$ cat src/rtl/ram_reg_param_if.sv
// Access bus between a simple master and ram_reg_param: strobe, write enable,
// address and write data in one direction; read data and status flags back.
interface ram_reg_param_if #(
  parameter int DATA_W = 8,
  parameter int ADDR_W = 5
);
  logic              EN;
  logic              WE;
  logic [ADDR_W-1:0] address;
  logic [DATA_W-1:0] D;
  logic [DATA_W-1:0] Q;
  logic              QValid;
  logic              busy;
  logic              WErr;

  modport master (
    output EN, WE, address, D,
    input  Q, QValid, busy, WErr
  );

  modport slave (
    input  EN, WE, address, D,
    output Q, QValid, busy, WErr
  );
endinterface

$ cat src/rtl/ram_reg_param.sv
// Single-port synchronous RAM with a post-reset fill sequencer, a read-only
// low-address region and a one-cycle registered read port.
module ram_reg_param #(
  parameter int DATA_W     = 8,
  parameter int ADDR_W     = 5,
  parameter int INIT_MODE  = 0,
  parameter int PROT_N     = 0,
  parameter int WR_THROUGH = 0
) (
  input  logic            clock,
  input  logic            reset,
  ram_reg_param_if.slave  bus
);
  localparam int DEPTH = 2 ** ADDR_W;

  typedef enum logic {
    ST_INIT  = 1'b0,
    ST_READY = 1'b1
  } state_t;

  state_t              state_q, state_d;
  logic [ADDR_W-1:0]   cnt_q, cnt_d;
  logic [DATA_W-1:0]   q_q, q_d;
  logic                qvalid_q, qvalid_d;
  logic                werr_q, werr_d;

  logic [DATA_W-1:0]   mem_q [DEPTH];
  logic                mem_we;
  logic [ADDR_W-1:0]   mem_waddr;
  logic [DATA_W-1:0]   mem_wdata;
  logic [DATA_W-1:0]   pattern;
  logic [DATA_W-1:0]   rd_word;
  logic                prot_hit;
  logic                init_last;

  // Fill pattern per bit: index mode zero-extends or truncates the counter.
  for (genvar gi = 0; gi < DATA_W; gi++) begin : g_pat
    if (INIT_MODE == 1) begin : g_idx
      if (gi < ADDR_W) begin : g_bit
        assign pattern[gi] = cnt_q[gi];
      end else begin : g_pad
        assign pattern[gi] = 1'b0;
      end
    end else if (INIT_MODE == 2) begin : g_ones
      assign pattern[gi] = 1'b1;
    end else begin : g_zero
      assign pattern[gi] = 1'b0;
    end
  end

  if (PROT_N <= 0) begin : g_prot_none
    assign prot_hit = 1'b0;
  end else if (PROT_N >= DEPTH) begin : g_prot_all
    assign prot_hit = 1'b1;
  end else begin : g_prot_low
    assign prot_hit = (bus.address < ADDR_W'(PROT_N));
  end

  assign init_last = &cnt_q;
  assign rd_word   = mem_q[bus.address];

  always_comb begin
    state_d   = state_q;
    cnt_d     = cnt_q;
    q_d       = q_q;
    qvalid_d  = 1'b0;
    werr_d    = 1'b0;
    mem_we    = 1'b0;
    mem_waddr = bus.address;
    mem_wdata = bus.D;

    if (state_q == ST_INIT) begin
      mem_we    = 1'b1;
      mem_waddr = cnt_q;
      mem_wdata = pattern;
      werr_d    = bus.EN & bus.WE;
      if (init_last) begin
        state_d = ST_READY;
      end else begin
        cnt_d = cnt_q + 1'b1;
      end
    end else if (bus.EN) begin
      if (bus.WE) begin
        if (prot_hit) begin
          werr_d = 1'b1;
        end else begin
          mem_we = 1'b1;
          if (WR_THROUGH != 0) begin
            q_d      = bus.D;
            qvalid_d = 1'b1;
          end
        end
      end else begin
        q_d      = rd_word;
        qvalid_d = 1'b1;
      end
    end

    // Reset wins over both the sequencer and any user access on that edge.
    if (reset) begin
      mem_we = 1'b0;
    end
  end

  always_ff @(posedge clock) begin
    if (reset) begin
      state_q  <= ST_INIT;
      cnt_q    <= '0;
      q_q      <= '0;
      qvalid_q <= 1'b0;
      werr_q   <= 1'b0;
    end else begin
      state_q  <= state_d;
      cnt_q    <= cnt_d;
      q_q      <= q_d;
      qvalid_q <= qvalid_d;
      werr_q   <= werr_d;
    end
  end

  always_ff @(posedge clock) begin
    if (mem_we) begin
      mem_q[mem_waddr] <= mem_wdata;
    end
  end

  assign bus.Q      = q_q;
  assign bus.QValid = qvalid_q;
  assign bus.WErr   = werr_q;
  assign bus.busy   = (state_q == ST_INIT);
endmodule

$ cat src/flat_wrapper.sv
// flat-port wrapper written by rule: the top's interface ports become plain ports
module ram_reg_param_flat 
#(
  parameter int DATA_W     = 8,
  parameter int ADDR_W     = 5,
  parameter int INIT_MODE  = 0,
  parameter int PROT_N     = 0,
  parameter int WR_THROUGH = 0
)
  (clock, reset, bus_EN, bus_WE, bus_address, bus_D, bus_Q, bus_QValid, bus_busy, bus_WErr);
  ram_reg_param_if #(.DATA_W(DATA_W), .ADDR_W(ADDR_W)) bus_i ();
  input  logic clock;
  input  logic reset;
  input wire logic [$bits(bus_i.EN)-1:0] bus_EN;
  input wire logic [$bits(bus_i.WE)-1:0] bus_WE;
  input wire logic [$bits(bus_i.address)-1:0] bus_address;
  input wire logic [$bits(bus_i.D)-1:0] bus_D;
  output wire logic [$bits(bus_i.Q)-1:0] bus_Q;
  output wire logic [$bits(bus_i.QValid)-1:0] bus_QValid;
  output wire logic [$bits(bus_i.busy)-1:0] bus_busy;
  output wire logic [$bits(bus_i.WErr)-1:0] bus_WErr;
  assign bus_i.EN = bus_EN;
  assign bus_i.WE = bus_WE;
  assign bus_i.address = bus_address;
  assign bus_i.D = bus_D;
  assign bus_Q = bus_i.Q;
  assign bus_QValid = bus_i.QValid;
  assign bus_busy = bus_i.busy;
  assign bus_WErr = bus_i.WErr;
  ram_reg_param #(.DATA_W(DATA_W), .ADDR_W(ADDR_W), .INIT_MODE(INIT_MODE), .PROT_N(PROT_N), .WR_THROUGH(WR_THROUGH)) u_core (.clock(clock), .reset(reset), .bus(bus_i));
endmodule
$ cat config.mk
export PLATFORM = asap7
export DESIGN_NAME = ram_reg_param_flat
export DESIGN_NICKNAME = d
export VERILOG_FILES = /design/src/rtl/ram_reg_param_if.sv /design/src/rtl/ram_reg_param.sv /design/src/flat_wrapper.sv
export SDC_FILE = /design/constraint.sdc
export NUM_CORES = 1
export LEC_CHECK = 0
export ABC_AREA = 1
export BUFFER_PORTS_ARGS = -buffer_cell BUFx2_ASAP7_75t_R
export CAP_MARGIN = 20
export CORE_ASPECT_RATIO = 1.75
export CORE_MARGIN = 1
export CORE_UTILIZATION = 35
export CORNER = BC
export DETAILED_ROUTE_END_ITERATION = 8
export HOLD_SLACK_MARGIN = 8.0
export PLACE_DENSITY_LB_ADDON = 0.1
export SLEW_MARGIN = 20
export SYNTH_ARGS = -nofsm -noshare
export SYNTH_HDL_FRONTEND = slang
export SYNTH_SLANG_ARGS = --single-unit
$ cat constraint.sdc
# times in ps, capacitances in fF
create_clock -name clock -period 230 [get_ports clock]
set_input_delay 46 -clock clock [delete_from_list [all_inputs] [get_ports clock]]
set_output_delay 46 -clock clock [all_outputs]
set_load 1 [all_outputs]
==> results by group, run 1 <==
Timing
  • Worst-margin pin slew: 154.0 ps
  • Peak Freq: 4.402 GHz
  • Final Max Slew Viols: 0
  • Final Hold Vio Count: 0
  • Final setup viols: 0
  • Tcrit/Tclk final: 98.77%
  • Setup TNS: 0 ps
  • Rel. slew slack: 51.86%
  • RSZ-0062 raised after global routing: false
  • Clock Skew: 7.126 ps
  • Post-route minimum period: 227.2 ps
  • Final setup margin: 2.837 ps

Logic synthesis
  • Post-synth top area cell: DFFHQNx1
  • Area contributors post-synth: DFFHQNx1, OAI21x1, AO21x1, NAND2x1, NOR2x1
  • Yosys warnings: 1
  • Post-synth top flop: DFFHQNx1
  • Avg Inst Size Synth: 0.1314 sq um
  • Seq cells post-synth: 272
  • Yosys cell types: 27
  • Mapped Cells: 1592
  • Async SR Flop Fraction: 0%
  • Post-synth top area share: 37.92%
  • Post-Syn Area: 209.2 sq um
  • Mapped Nets: 1609
  • Register area share after synthesis: 37.92%

Critical path
  • Worst path cell trace: BUFx6f -> BUFx3 -> NAND2x2 -> OAI21x1 -> INVx2 -> AND3x1 -> BUFx6f -> BUFx12f -> NAND2x2 -> OAI21x1
  • CP max stage cell: DFFHQNx1
  • Startpoint class of the critical path: register
  • Critical path peak fanout: 21
  • CP max stage delay: 41 ps
  • Worst path required time: 282 ps
  • Critical Path Sink Type: register
  • Crit path DAT: 280 ps
  • Worst setup path class: register to register

Placement
  • Post-Place Worst Slack: 1.299 ps
  • Placed cells: 1857
  • Detailed Place HPWL: 3999 um
  • IO Port Bufs: 27
  • Placer Congestion: 0.5690

Clock network
  • CTS tree: built
  • H-tree Lvls: 1
  • Worst-path clk slew: 18 ps
  • Clock latency on the worst-skew pair: 67 ps
  • Clock root buffer: BUFx8
  • # clock sinks: 272
  • Worst-case clock buffer depth: 3
  • CTS buffer count: 16

Route
  • Residual DRC: 0
  • ANT nets after route: 0
  • Vias/cell: 7.340
  • Detailed router's first-iteration violation count: 215
  • Wire per inst: 2.896 um
  • Post-Route WL: 5506 um
  • Total iterations of the first detailed-routing run: 4
  • Vias: 13950

Floorplanning
  • Initial Utilization: 35.36%
  • Core Area: 591.6 sq um
  • IO Count: 28
  • Row Count: 119
  • Die X: 20.48 um
  • Die area: 703.3 sq um
  • Chip height: 34.34 um

GRT
  • Gr ovfl total: 0
  • Vias in the first global route: 12750
  • First-pass GRT wire length: 8042 um
  • Global Route Usage Sum: 9.453%
  • Largest net degree at the start of global routing: 49

Power
  • Pleak: 151.9 nW
  • VDD IR-drop max: 6.028 mV
  • Pwr dens: 17860 nW/um^2

Layout
  • Share of cells above drive strength 1: 17.86%
  • Fillers: 2901
  • Antenna Diode Count: 0
  • Area Overhead vs Synth: 10.48%
  • Nets@finish: 1670
  • Layout Cells excl Fill: 1901

Hold path
  • Hold/Removal Path Class: input port to register

Job
  • Max-capacitance violation count: 0

Run status
  • Status: complete, no violations
==> timing repair <==
action,CTS,global route
hold endpoints to repair,1,1
endpoints found under the setup margin,0,42
hold buffers,4,1
setup buffers,0,8
gates resized for setup,0,4
==> sequential cells by signal (all words and copies together) (netlist names) <==
signal / flops
u_core.bus.Q: 8
u_core.bus.QValid: 1
u_core.bus.WErr: 1
u_core.cnt_q: 5
u_core.mem_q: 256
u_core.state_q: 1
==> worst max-delay path: cells and delay by family (launching register included) <==
family | cells | cell delay, ps
AND/OR/NAND/NOR | 3 | 51
flip-flops | 1 | 41
buffers and inverters | 5 | 80
AO/OA/AOI/OAI | 2 | 29
==> path summary, 6_finish.rpt <==
kind	from	endpoint	slack, ps	depth (start not counted)
worst max-delay path	u_core.state_q$_SDFF_PP0_	u_core.mem_q[24][3]$_DFFE_PP_	3	10
worst min-delay path	bus_address[4]	u_core.bus.Q[5]$_SDFFE_PP0P_	22	4
worst max register to register	u_core.state_q$_SDFF_PP0_	u_core.mem_q[24][3]$_DFFE_PP_	3	10
worst min register to register	u_core.mem_q[20][6]$_DFFE_PP_	u_core.mem_q[20][6]$_DFFE_PP_	44	2
==> metrics by stage <==
stage | area, sq um | utilization [%] | hold WS [ps] | power [mW]
global route | 231.1 | 39.06 | 18.11 | 4.228
global placement | 222.3 | 37.58 | 42.93 | 2.683
floorplan | 209.2 | - | 41.59 | 2.568
finish | 231.1 | 39.06 | 21.89 | 4.129
detailed placement | 222.3 | 37.58 | 42.73 | 2.684
CTS | 229.8 | 38.84 | 8.953 | 4.153
==> metal layers <==
layer / track usage [%] / up-vias / part of all wire (%) / wire, um
M1: - / 5420 / - / -
M4: 0.8889 / 39 / 3.4 / 188
M7: 0 / - / 0 / 0
M6: 0 / 0 / 0 / 0
M5: 1.426 / 0 / 1.6 / 90
M2: 19.70 / 8115 / 37 / 2024
M3: 22.93 / 380 / 58 / 3202
==> cells by family after synthesis <==
| logic type | Yosys count | share of synthesized area [%] |
|---|---|---|
| DFF | 272 | 37.92 |
| and+or+nand+nor | 341 | 15.31 |
| AOI/OAI and AO/OA | 721 | 37.86 |
| buffers and inverters | 258 | 8.915 |
==> placed cells by master, fill, tap and decap left out, types with 3 or more instances in the layout <==
cell type	count
INVx3	3
BUFx3	85
BUFx16f	14
AOI21x1	75
BUFx24	6
BUFx6f	64
DFFHQNx1	272
NOR2x2	4
NOR2x1	126
AOI211x1	28
OA21x2	35
NAND2x1	167
INVx1	106
INVx2	4
OAI21x1	367
AO21x1	212
BUFx8	3
AND3x1	9
NAND2x2	30
BUFx2	34
==> final cells by class <==
type	count	area [sq um]	share of cell area [%]
inverters	113	5.118	2.214
flip-flops and latches	272	79.32	34.32
multi-input cells	1064	111.5	48.23
repair buffers	186	21.14	9.148
well taps	238	6.940	3.003
clock buffers	25	6.576	2.845
clock inverters	3	0.5540	0.2397
==> synth_stat cells (all sizes together) (2+ instances only) <==
cell,number
OAI21,367
DFFHQN,272
AO21,213
NAND2,195
BUF,145
NOR2,130
INV,113
AOI21,75
OA21,35
AOI211,28
AND3,12
AND2,2
AOI221,2
==> where the power goes <==
part | switching, mW | internal, mW
clock | 0.698 | 0.811
combinational | 0.360 | 0.258
sequential | 0.0656 | 1.94
total | 1.12 | 3.00
Note: power is estimated with default switching activity, not from simulation.
==> inputs of run 2 (changes only) <==
--- a/config.mk
+++ b/config.mk
@@ -5,7 +5,6 @@
 export SDC_FILE = /design/constraint.sdc
 export NUM_CORES = 1
 export LEC_CHECK = 0
-export ABC_AREA = 1
 export BUFFER_PORTS_ARGS = -buffer_cell BUFx2_ASAP7_75t_R
 export CAP_MARGIN = 20
 export CORE_ASPECT_RATIO = 1.75
==> run 2 against run 1 <==
Net effect: the flow now finishes with violations (setup timing); sequential cell count did not move; worst setup slack got worse by 3.7 ps; sequential power rose by 6%; maximum frequency fell by 1.6%; via count fell by 14%; largest cell class unchanged.
==> results by group, run 2 <==
Run status
  • Status: finished, violations left
  • Failing checks: setup timing

Placement
  • Post-DP Area: 195.8 sq um (-12%)
  • Post-Place Worst Slack: -14.78 ps (-16.08 ps)
  • Detailed Place HPWL: 3301 um (-17%)
  • Placed cells: 1672 (-10%)
  • IO Port Bufs: 27 (unchanged)
  • Placer Congestion: 0.5867 (+3.1%)

Floorplanning
  • Die X: 19.52 um (-4.7%)
  • Row Count: 113 (-5.0%)
  • Die area: 637.3 sq um (-9.4%)
  • Initial Utilization: 35.32% (-0.040 points)
  • Chip height: 32.65 um (-4.9%)
  • IO Count: 28 (unchanged)
  • Core Area: 532.2 sq um (-10%)

Timing
  • Worst hold margin: 13.44 ps (-8.445 ps)
  • Final setup viols: 4 (+4)
  • RSZ-0062 raised after global routing: true
  • Final Max Slew Viols: 0 (unchanged)
  • Peak Freq: 4.332 GHz (-1.6%)
  • Clock Skew: 6.274 ps (-0.8517 ps)
  • Tcrit/Tclk final: 100.4% (+1.6 points)
  • Final setup margin: -0.8583 ps (-3.695 ps)
  • Setup TNS: -2.556 ps (-2.556 ps)
  • Post-route minimum period: 230.9 ps (+3.695 ps)
  • Final Hold Vio Count: 0 (unchanged)
  • Worst-margin pin slew: 77.38 ps (-76.66 ps)
  • Rel. slew slack: 75.82% (+24 points)

Power
  • Total power: 4.059 mW (-1.7%)
  • Clock power share: 34.4% (-2.2 points)
  • Register share of total power: 52.3% (+3.8 points)
  • VDD IR-drop max: 7.848 mV (+30%)
  • Pleak: 140.1 nW (-7.7%)
  • Pwr dens: 19960 nW/um^2 (+12%)
  • P_sw: 0.9872 mW (-12%)
  • Comb pwr share: 13.3% (-1.7 points)
  • Int Pwr: 3.071 mW (+2.2%)
  • Switching part of the total: 24.32% (-2.9 points)

Layout
  • Share of cells above drive strength 1: 28.51% (+11 points)
  • Max FFs per register: 256 (unchanged)
  • Antenna Diode Count: 0 (unchanged)
  • Commonest non-fill, non-tap cell in the layout: DFFHQNx1
  • Layout Cell Area excl Fill: 203.4 sq um (-12%)
  • Layout Cells excl Fill: 1706 (-10%)
  • Nets@finish: 1489 (-11%)
  • Final Util: 38.21% (-0.85 points)
  • Commonest non-fill, non-tap cells in the layout: DFFHQNx1, AO21x1, NOR2x1
  • Area Overhead vs Synth: 8.208%
  • Biggest register: u_core.mem_q

Clock network
  • Worst-case clock buffer depth: 3 (unchanged)
  • H-tree Lvls: 1 (unchanged)
  • Clock root buffer: BUFx8
  • Worst-path clk slew: 16 ps (-2 ps)
  • # clock sinks: 272 (unchanged)
  • CTS buffer count: 15 (-1)
  • Clock latency on the worst-skew pair: 67 ps (about the same)
  • CTS tree: built

Logic synthesis
  • Yosys cell types: 31 (+15%)
  • Post-synth top flop: DFFHQNx1
  • Mapped Cells: 1441 (-9.5%)
  • Avg Inst Size Synth: 0.1304 sq um (-0.74%)
  • Post-Syn Area: 187.9 sq um (-10%)
  • Register area share after synthesis: 42.20% (+4.3 points)
  • Post-synth top area share: 42.20% (+4.3 points)
  • Post-synth top area cell: DFFHQNx1
  • Area contributors post-synth: DFFHQNx1, AO21x1, NOR2x1, NAND2x1, OA211x2
  • Most numerous cell in the Yosys netlist: DFFHQNx1
  • Yosys warnings: 1 (unchanged)
  • Mapped Nets: 1458 (-9.4%)
  • Seq cells post-synth: 272 (unchanged)
  • Synth cell count leaders: DFFHQNx1, AO21x1, NOR2x1, NAND2x1, INVx1
  • Async SR Flop Fraction: 0% (unchanged)

GRT
  • Gr ovfl total: 0 (unchanged)
  • Largest net degree at the start of global routing: 27 (-45%)
  • Global Route Usage Sum: 8.538% (-0.91 points)
  • Vias in the first global route: 11020 (-14%)
  • First-pass GRT wire length: 6675 um (-17%)

Route
  • Vias: 12000 (-14%)
  • Wire per inst: 2.675 um (-7.7%)
  • Vias/cell: 7.035 (-4.2%)
  • Post-Route WL: 4563 um (-17%)
  • ANT nets after route: 0 (unchanged)
  • Detailed router's first-iteration violation count: 337 (+57%)
  • Total iterations of the first detailed-routing run: 4 (unchanged)
  • Residual DRC: 0 (unchanged)

Critical path
  • Worst path required time: 286 ps (+4 ps)
  • Startpoint class of the critical path: register
  • Critical path peak fanout: 8 (-62%)
  • Critical Path Sink Type: register
  • Worst setup path class: register to register
  • Crit path DAT: 287 ps (+8 ps)

Job
  • Max-capacitance violation count: 0 (unchanged)

Hold path
  • Hold/Removal Path Class: input port to register
[run 2: path summary, 6_finish.rpt]
kind,startpoint,to,slack [ps],cells past startpoint
worst max-delay path,u_core.state_q$_SDFF_PP0_,u_core.mem_q[21][1]$_DFFE_PP_,-0.9,6
worst min-delay path,reset,u_core.cnt_q[3]$_SDFFE_PP0P_,13,4
worst max register to register,u_core.state_q$_SDFF_PP0_,u_core.mem_q[21][1]$_DFFE_PP_,-0.9,6
worst min register to register,u_core.mem_q[1][5]$_DFFE_PP_,u_core.mem_q[1][5]$_DFFE_PP_,45,2
[run 2: final cells by class]
cell class / count / area [sq um]
Tap cell: 226 / 6.590
Inverter: 85 / 3.791
Multi-Input combinational cell: 943 / 90.00
Timing Repair Buffer: 155 / 17.18
Fill cell: 2611 / 328.8
Clock buffer: 22 / 5.934
Sequential cell: 272 / 79.33
Clock inverter: 3 / 0.5395
[run 2: routing by layer]
metal	GRT usage (%)	wire length [um]
M2	17.43	1709
M3	20.95	2607
M4	0.9451	175
M5	1.267	72
M6	0	0
M7	0	0
[run 2: cells by family after synthesis]
family	share of synthesized area, %
xor+xnor	0.08534
buf+inv	10.00
simple gates	23.65
flops	42.20
compound gates	24.07
[run 2: critical path, stage by stage, from the launching register on]
cell,delay [ps]
DFFHQNx2,57
OR4x1,34
AO21x2,26
OR5x1,46
BUFx6f,23
NAND2x1,10
OA21x2,16
[run 2: timing repair]
action	CTS	global route
gates cloned	0	1
pin swaps	0	2
setup buffers	1	2
hold buffers	5	0
resized for setup	1	6
endpoints found under the setup margin	15	22
endpoints found under the hold margin	4	0
[run 2: power groups by stage]
stage          Clock (mW)  Combinational [mW]  Sequential, mW
6_report             1.40               0.538            2.12
3_3_place_gp            0               0.534            2.19
4_1_cts              1.42               0.540            2.13
2_1_floorplan           0               0.456            2.18
3_5_place_dp            0               0.535            2.19
5_1_grt              1.46               0.565            2.13
==> inputs of run 3 (changes only) <==
--- a/config.mk
+++ b/config.mk
@@ -14,6 +14,7 @@
 export DETAILED_ROUTE_END_ITERATION = 8
 export HOLD_SLACK_MARGIN = 8.0
 export PLACE_DENSITY_LB_ADDON = 0.1
+export REMOVE_ABC_BUFFERS = 1
 export SLEW_MARGIN = 20
 export SYNTH_ARGS = -nofsm -noshare
 export SYNTH_HDL_FRONTEND = slang
==> run 3 against run 2 <==
Net effect: the flow now finishes without violations; die area unchanged; sequential cell count unchanged; clock-buffer cell count up 1; first-iteration DRC count down 13%; design area down 0.95%; non-clock buffer count down 9; global-route usage down 0.32 points; worst setup slack better by 6.7 ps; via count up 0.77%.
==> results by group, run 3 (same netlist as run 2, synthesis figures left out) <==
Layout
  • FF/Latch Area: 79.32 sq um (about the same)
  • Commonest non-fill, non-tap cells in the layout: DFFHQNx1, AO21x1, NOR2x1
  • Nets@finish: 1480 (-0.60%)
  • Max FFs per register: 256 (unchanged)
  • Fillers: 2588 (-0.88%)
  • Area Overhead vs Synth: 7.176%
  • Biggest register: u_core.mem_q
  • Multi-input logic area: 89.83 sq um (-0.19%)
  • Commonest non-fill, non-tap cell in the layout: DFFHQNx1
  • Antenna Diode Count: 0 (unchanged)
  • Share of cells above drive strength 1: 27.92% (-0.59 points)

Critical path
  • Worst path required time: 290 ps (+4 ps)
  • Worst setup path class: register to register
  • CP max stage cell: DFFHQNx1
  • RR Startpoint: u_core.state_q$_SDFF_PP0_
  • Critical path peak fanout: 16 (+8)
  • CP delay by family, top: buffers and inverters
  • R2r worst-path depth: 9 (+3)
  • Worst path cell trace: BUFx6f -> BUFx6f -> AO32x1 -> AND4x1 -> BUFx6f -> AND4x1 -> BUFx6f -> NOR2x1 -> AO21x1
  • Critical Path Sink Type: register
  • CP max stage delay: 40 ps (-18 ps)
  • FF-to-FF End: u_core.mem_q[4][1]$_DFFE_PP_
  • Startpoint class of the critical path: register
  • Most used cell, CP: BUFx6f
  • Crit path DAT: 284 ps (-3 ps)
  • Reg2Reg Setup Slack: 6 ps (+7 ps)
  • Buf/Inv on CP: 4 (+3)

Run status
  • Status: complete, no violations

Timing
  • Peak Freq: 4.460 GHz (+3.0%)
  • Worst hold margin: 14.62 ps (+1.173 ps)
  • Final Hold Vio Count: 0 (unchanged)
  • Clock Skew: 7.558 ps (+1.284 ps)
  • RSZ-0062 raised after global routing: false
  • Setup TNS: 0 ps (+2.556 ps)
  • Final setup margin: 5.806 ps (+6.665 ps)
  • Final setup viols: 0 (-4)
  • Rel. slew slack: 76.63% (+0.82 points)
  • Tcrit/Tclk final: 97.48% (-2.9 points)
  • Worst-margin pin slew: 74.77 ps (-2.611 ps)
  • Post-route minimum period: 224.2 ps (-6.665 ps)
  • Final Max Slew Viols: 0 (unchanged)

Hold path
  • Hold path start: reset
  • Hold Path Stages: 3 (-1)
  • Hold/Removal Path Class: input port to register
  • Worst Hold End: u_core.state_q$_SDFF_PP0_

Route
  • Post-Route WL: 4435 um (-2.8%)
  • Residual DRC: 0 (unchanged)
  • WL M2: 1870 um (+9.4%)
  • Vias/cell: 7.122 (+1.2%)
  • Detailed router's first-iteration violation count: 293 (-13%)
  • Vias: 12090 (+0.77%)
  • Routed wl M3: 2331 um (-11%)
  • Total iterations of the first detailed-routing run: 4 (unchanged)
  • ANT nets after route: 0 (unchanged)
  • M4 Routed Length: 176 um (+0.57%)
  • Wire per inst: 2.612 um (-2.3%)

GRT
  • Largest net degree at the start of global routing: 33 (+22%)
  • Vias in the first global route: 10820 (-1.8%)
  • Gr ovfl total: 0 (unchanged)
  • First-pass GRT wire length: 6504 um (-2.6%)
  • Global Route Usage Sum: 8.219% (-0.32 points)

Clock network
  • # clock sinks: 272 (unchanged)
  • CTS tree: built
  • CTS buffer count: 15 (unchanged)
  • Post-cts resize count: 0 (-1)
  • Worst-case clock buffer depth: 3 (unchanged)
  • Clock latency on the worst-skew pair: 68 ps (about the same)
  • Postcts setup bufs: 0 (-1)
  • H-tree Lvls: 1 (unchanged)
  • Clock root buffer: BUFx8
  • Worst-path clk slew: 14 ps (-2 ps)
  • CTS Hold Bufs: 3 (-2)

Placement
  • IO Port Bufs: 27 (unchanged)
  • Placer Congestion: 0.5685 (-3.1%)
  • Post-Place Worst Slack: -18.96 ps (-4.184 ps)
  • Detailed Place HPWL: 3028 um (-8.3%)

Power
  • VDD IR-drop max: 6.770 mV (-14%)
  • Pwr dens: 19630 nW/um^2 (-1.6%)
  • Pleak: 137.5 nW (-1.9%)

Floorplanning
  • IO Count: 28 (unchanged)
  • Chip height: 32.65 um (unchanged)
  • Die X: 19.52 um (unchanged)
  • Row Count: 113 (unchanged)
  • Core Area: 532.2 sq um (unchanged)
  • Die area: 637.3 sq um (unchanged)
  • Initial Utilization: 35.32% (unchanged)

Job
  • Max-capacitance violation count: 0 (unchanged)
-- run 3: worst max path at each step --
| stage | endpoint | startpoint | slack [ps] | cells after the start |
|---|---|---|---|---|
| 3_5_place_dp | u_core.bus.Q[3]$_SDFFE_PP0P_ | bus_address[0] | -19 | 9 |
| 4_1_cts | u_core.mem_q[4][3]$_DFFE_PP_ | u_core.state_q$_SDFF_PP0_ | 11 | 9 |
| 2_1_floorplan | u_core.mem_q[1][0]$_DFFE_PP_ | bus_address[0] | -255 | 6 |
| 6_report | u_core.mem_q[4][1]$_DFFE_PP_ | u_core.state_q$_SDFF_PP0_ | 6 | 9 |
| 3_3_place_gp | u_core.bus.Q[3]$_SDFFE_PP0P_ | bus_address[0] | -19 | 9 |
| 5_1_grt | u_core.mem_q[4][1]$_DFFE_PP_ | u_core.state_q$_SDFF_PP0_ | 2 | 9 |
-- run 3: worst register-to-register path: stages, from the launching register on --
cell      delay, ps
DFFHQNx1         40
BUFx6f           18
BUFx6f           18
AO32x1           25
AND4x1           26
BUFx6f           17
AND4x1           27
BUFx6f           19
NOR2x1           15
AO21x1           17
-- run 3: stage by stage --
step / cell area (sq um) / power [mW] / util, % / cells
2_1_floorplan: 172.9 / 2.593 / - / 1300
3_3_place_gp: 195.5 / 2.722 / 36.74 / 1669
3_5_place_dp: 195.5 / 2.721 / 36.74 / 1669
4_1_cts: 201.4 / 3.983 / 37.85 / 1698
5_1_grt: 201.4 / 4.052 / 37.85 / 1698
6_report: 201.4 / 3.954 / 37.85 / 1698
-- run 3: layout make-up --
type / count / area share, %
sequential: 272 / 39.38
inverter: 85 / 1.882
timing repair buffer: 146 / 8.042
clock buffer: 23 / 2.671
tap: 226 / 3.272
multi-input combinational: 943 / 44.60
clock inverter: 3 / 0.1592
-- run 3: routing by layer --
metal	vias up	part of all wire (%)	global-route usage (%)
M1	4872	-	-
M2	6846	42	18.85
M3	333	53	18.53
M4	42	4.0	0.8353
M5	0	1.3	1.211
M6	0	0	0
M7	-	0	0
-- run 3: where the power goes --
group	leakage (nW)	switching, mW	total, mW	internal (mW)
combinational	95.7	0.223	0.536	0.314
clock	5.43	0.651	1.30	0.645
sequential	36.4	0.104	2.12	2.02
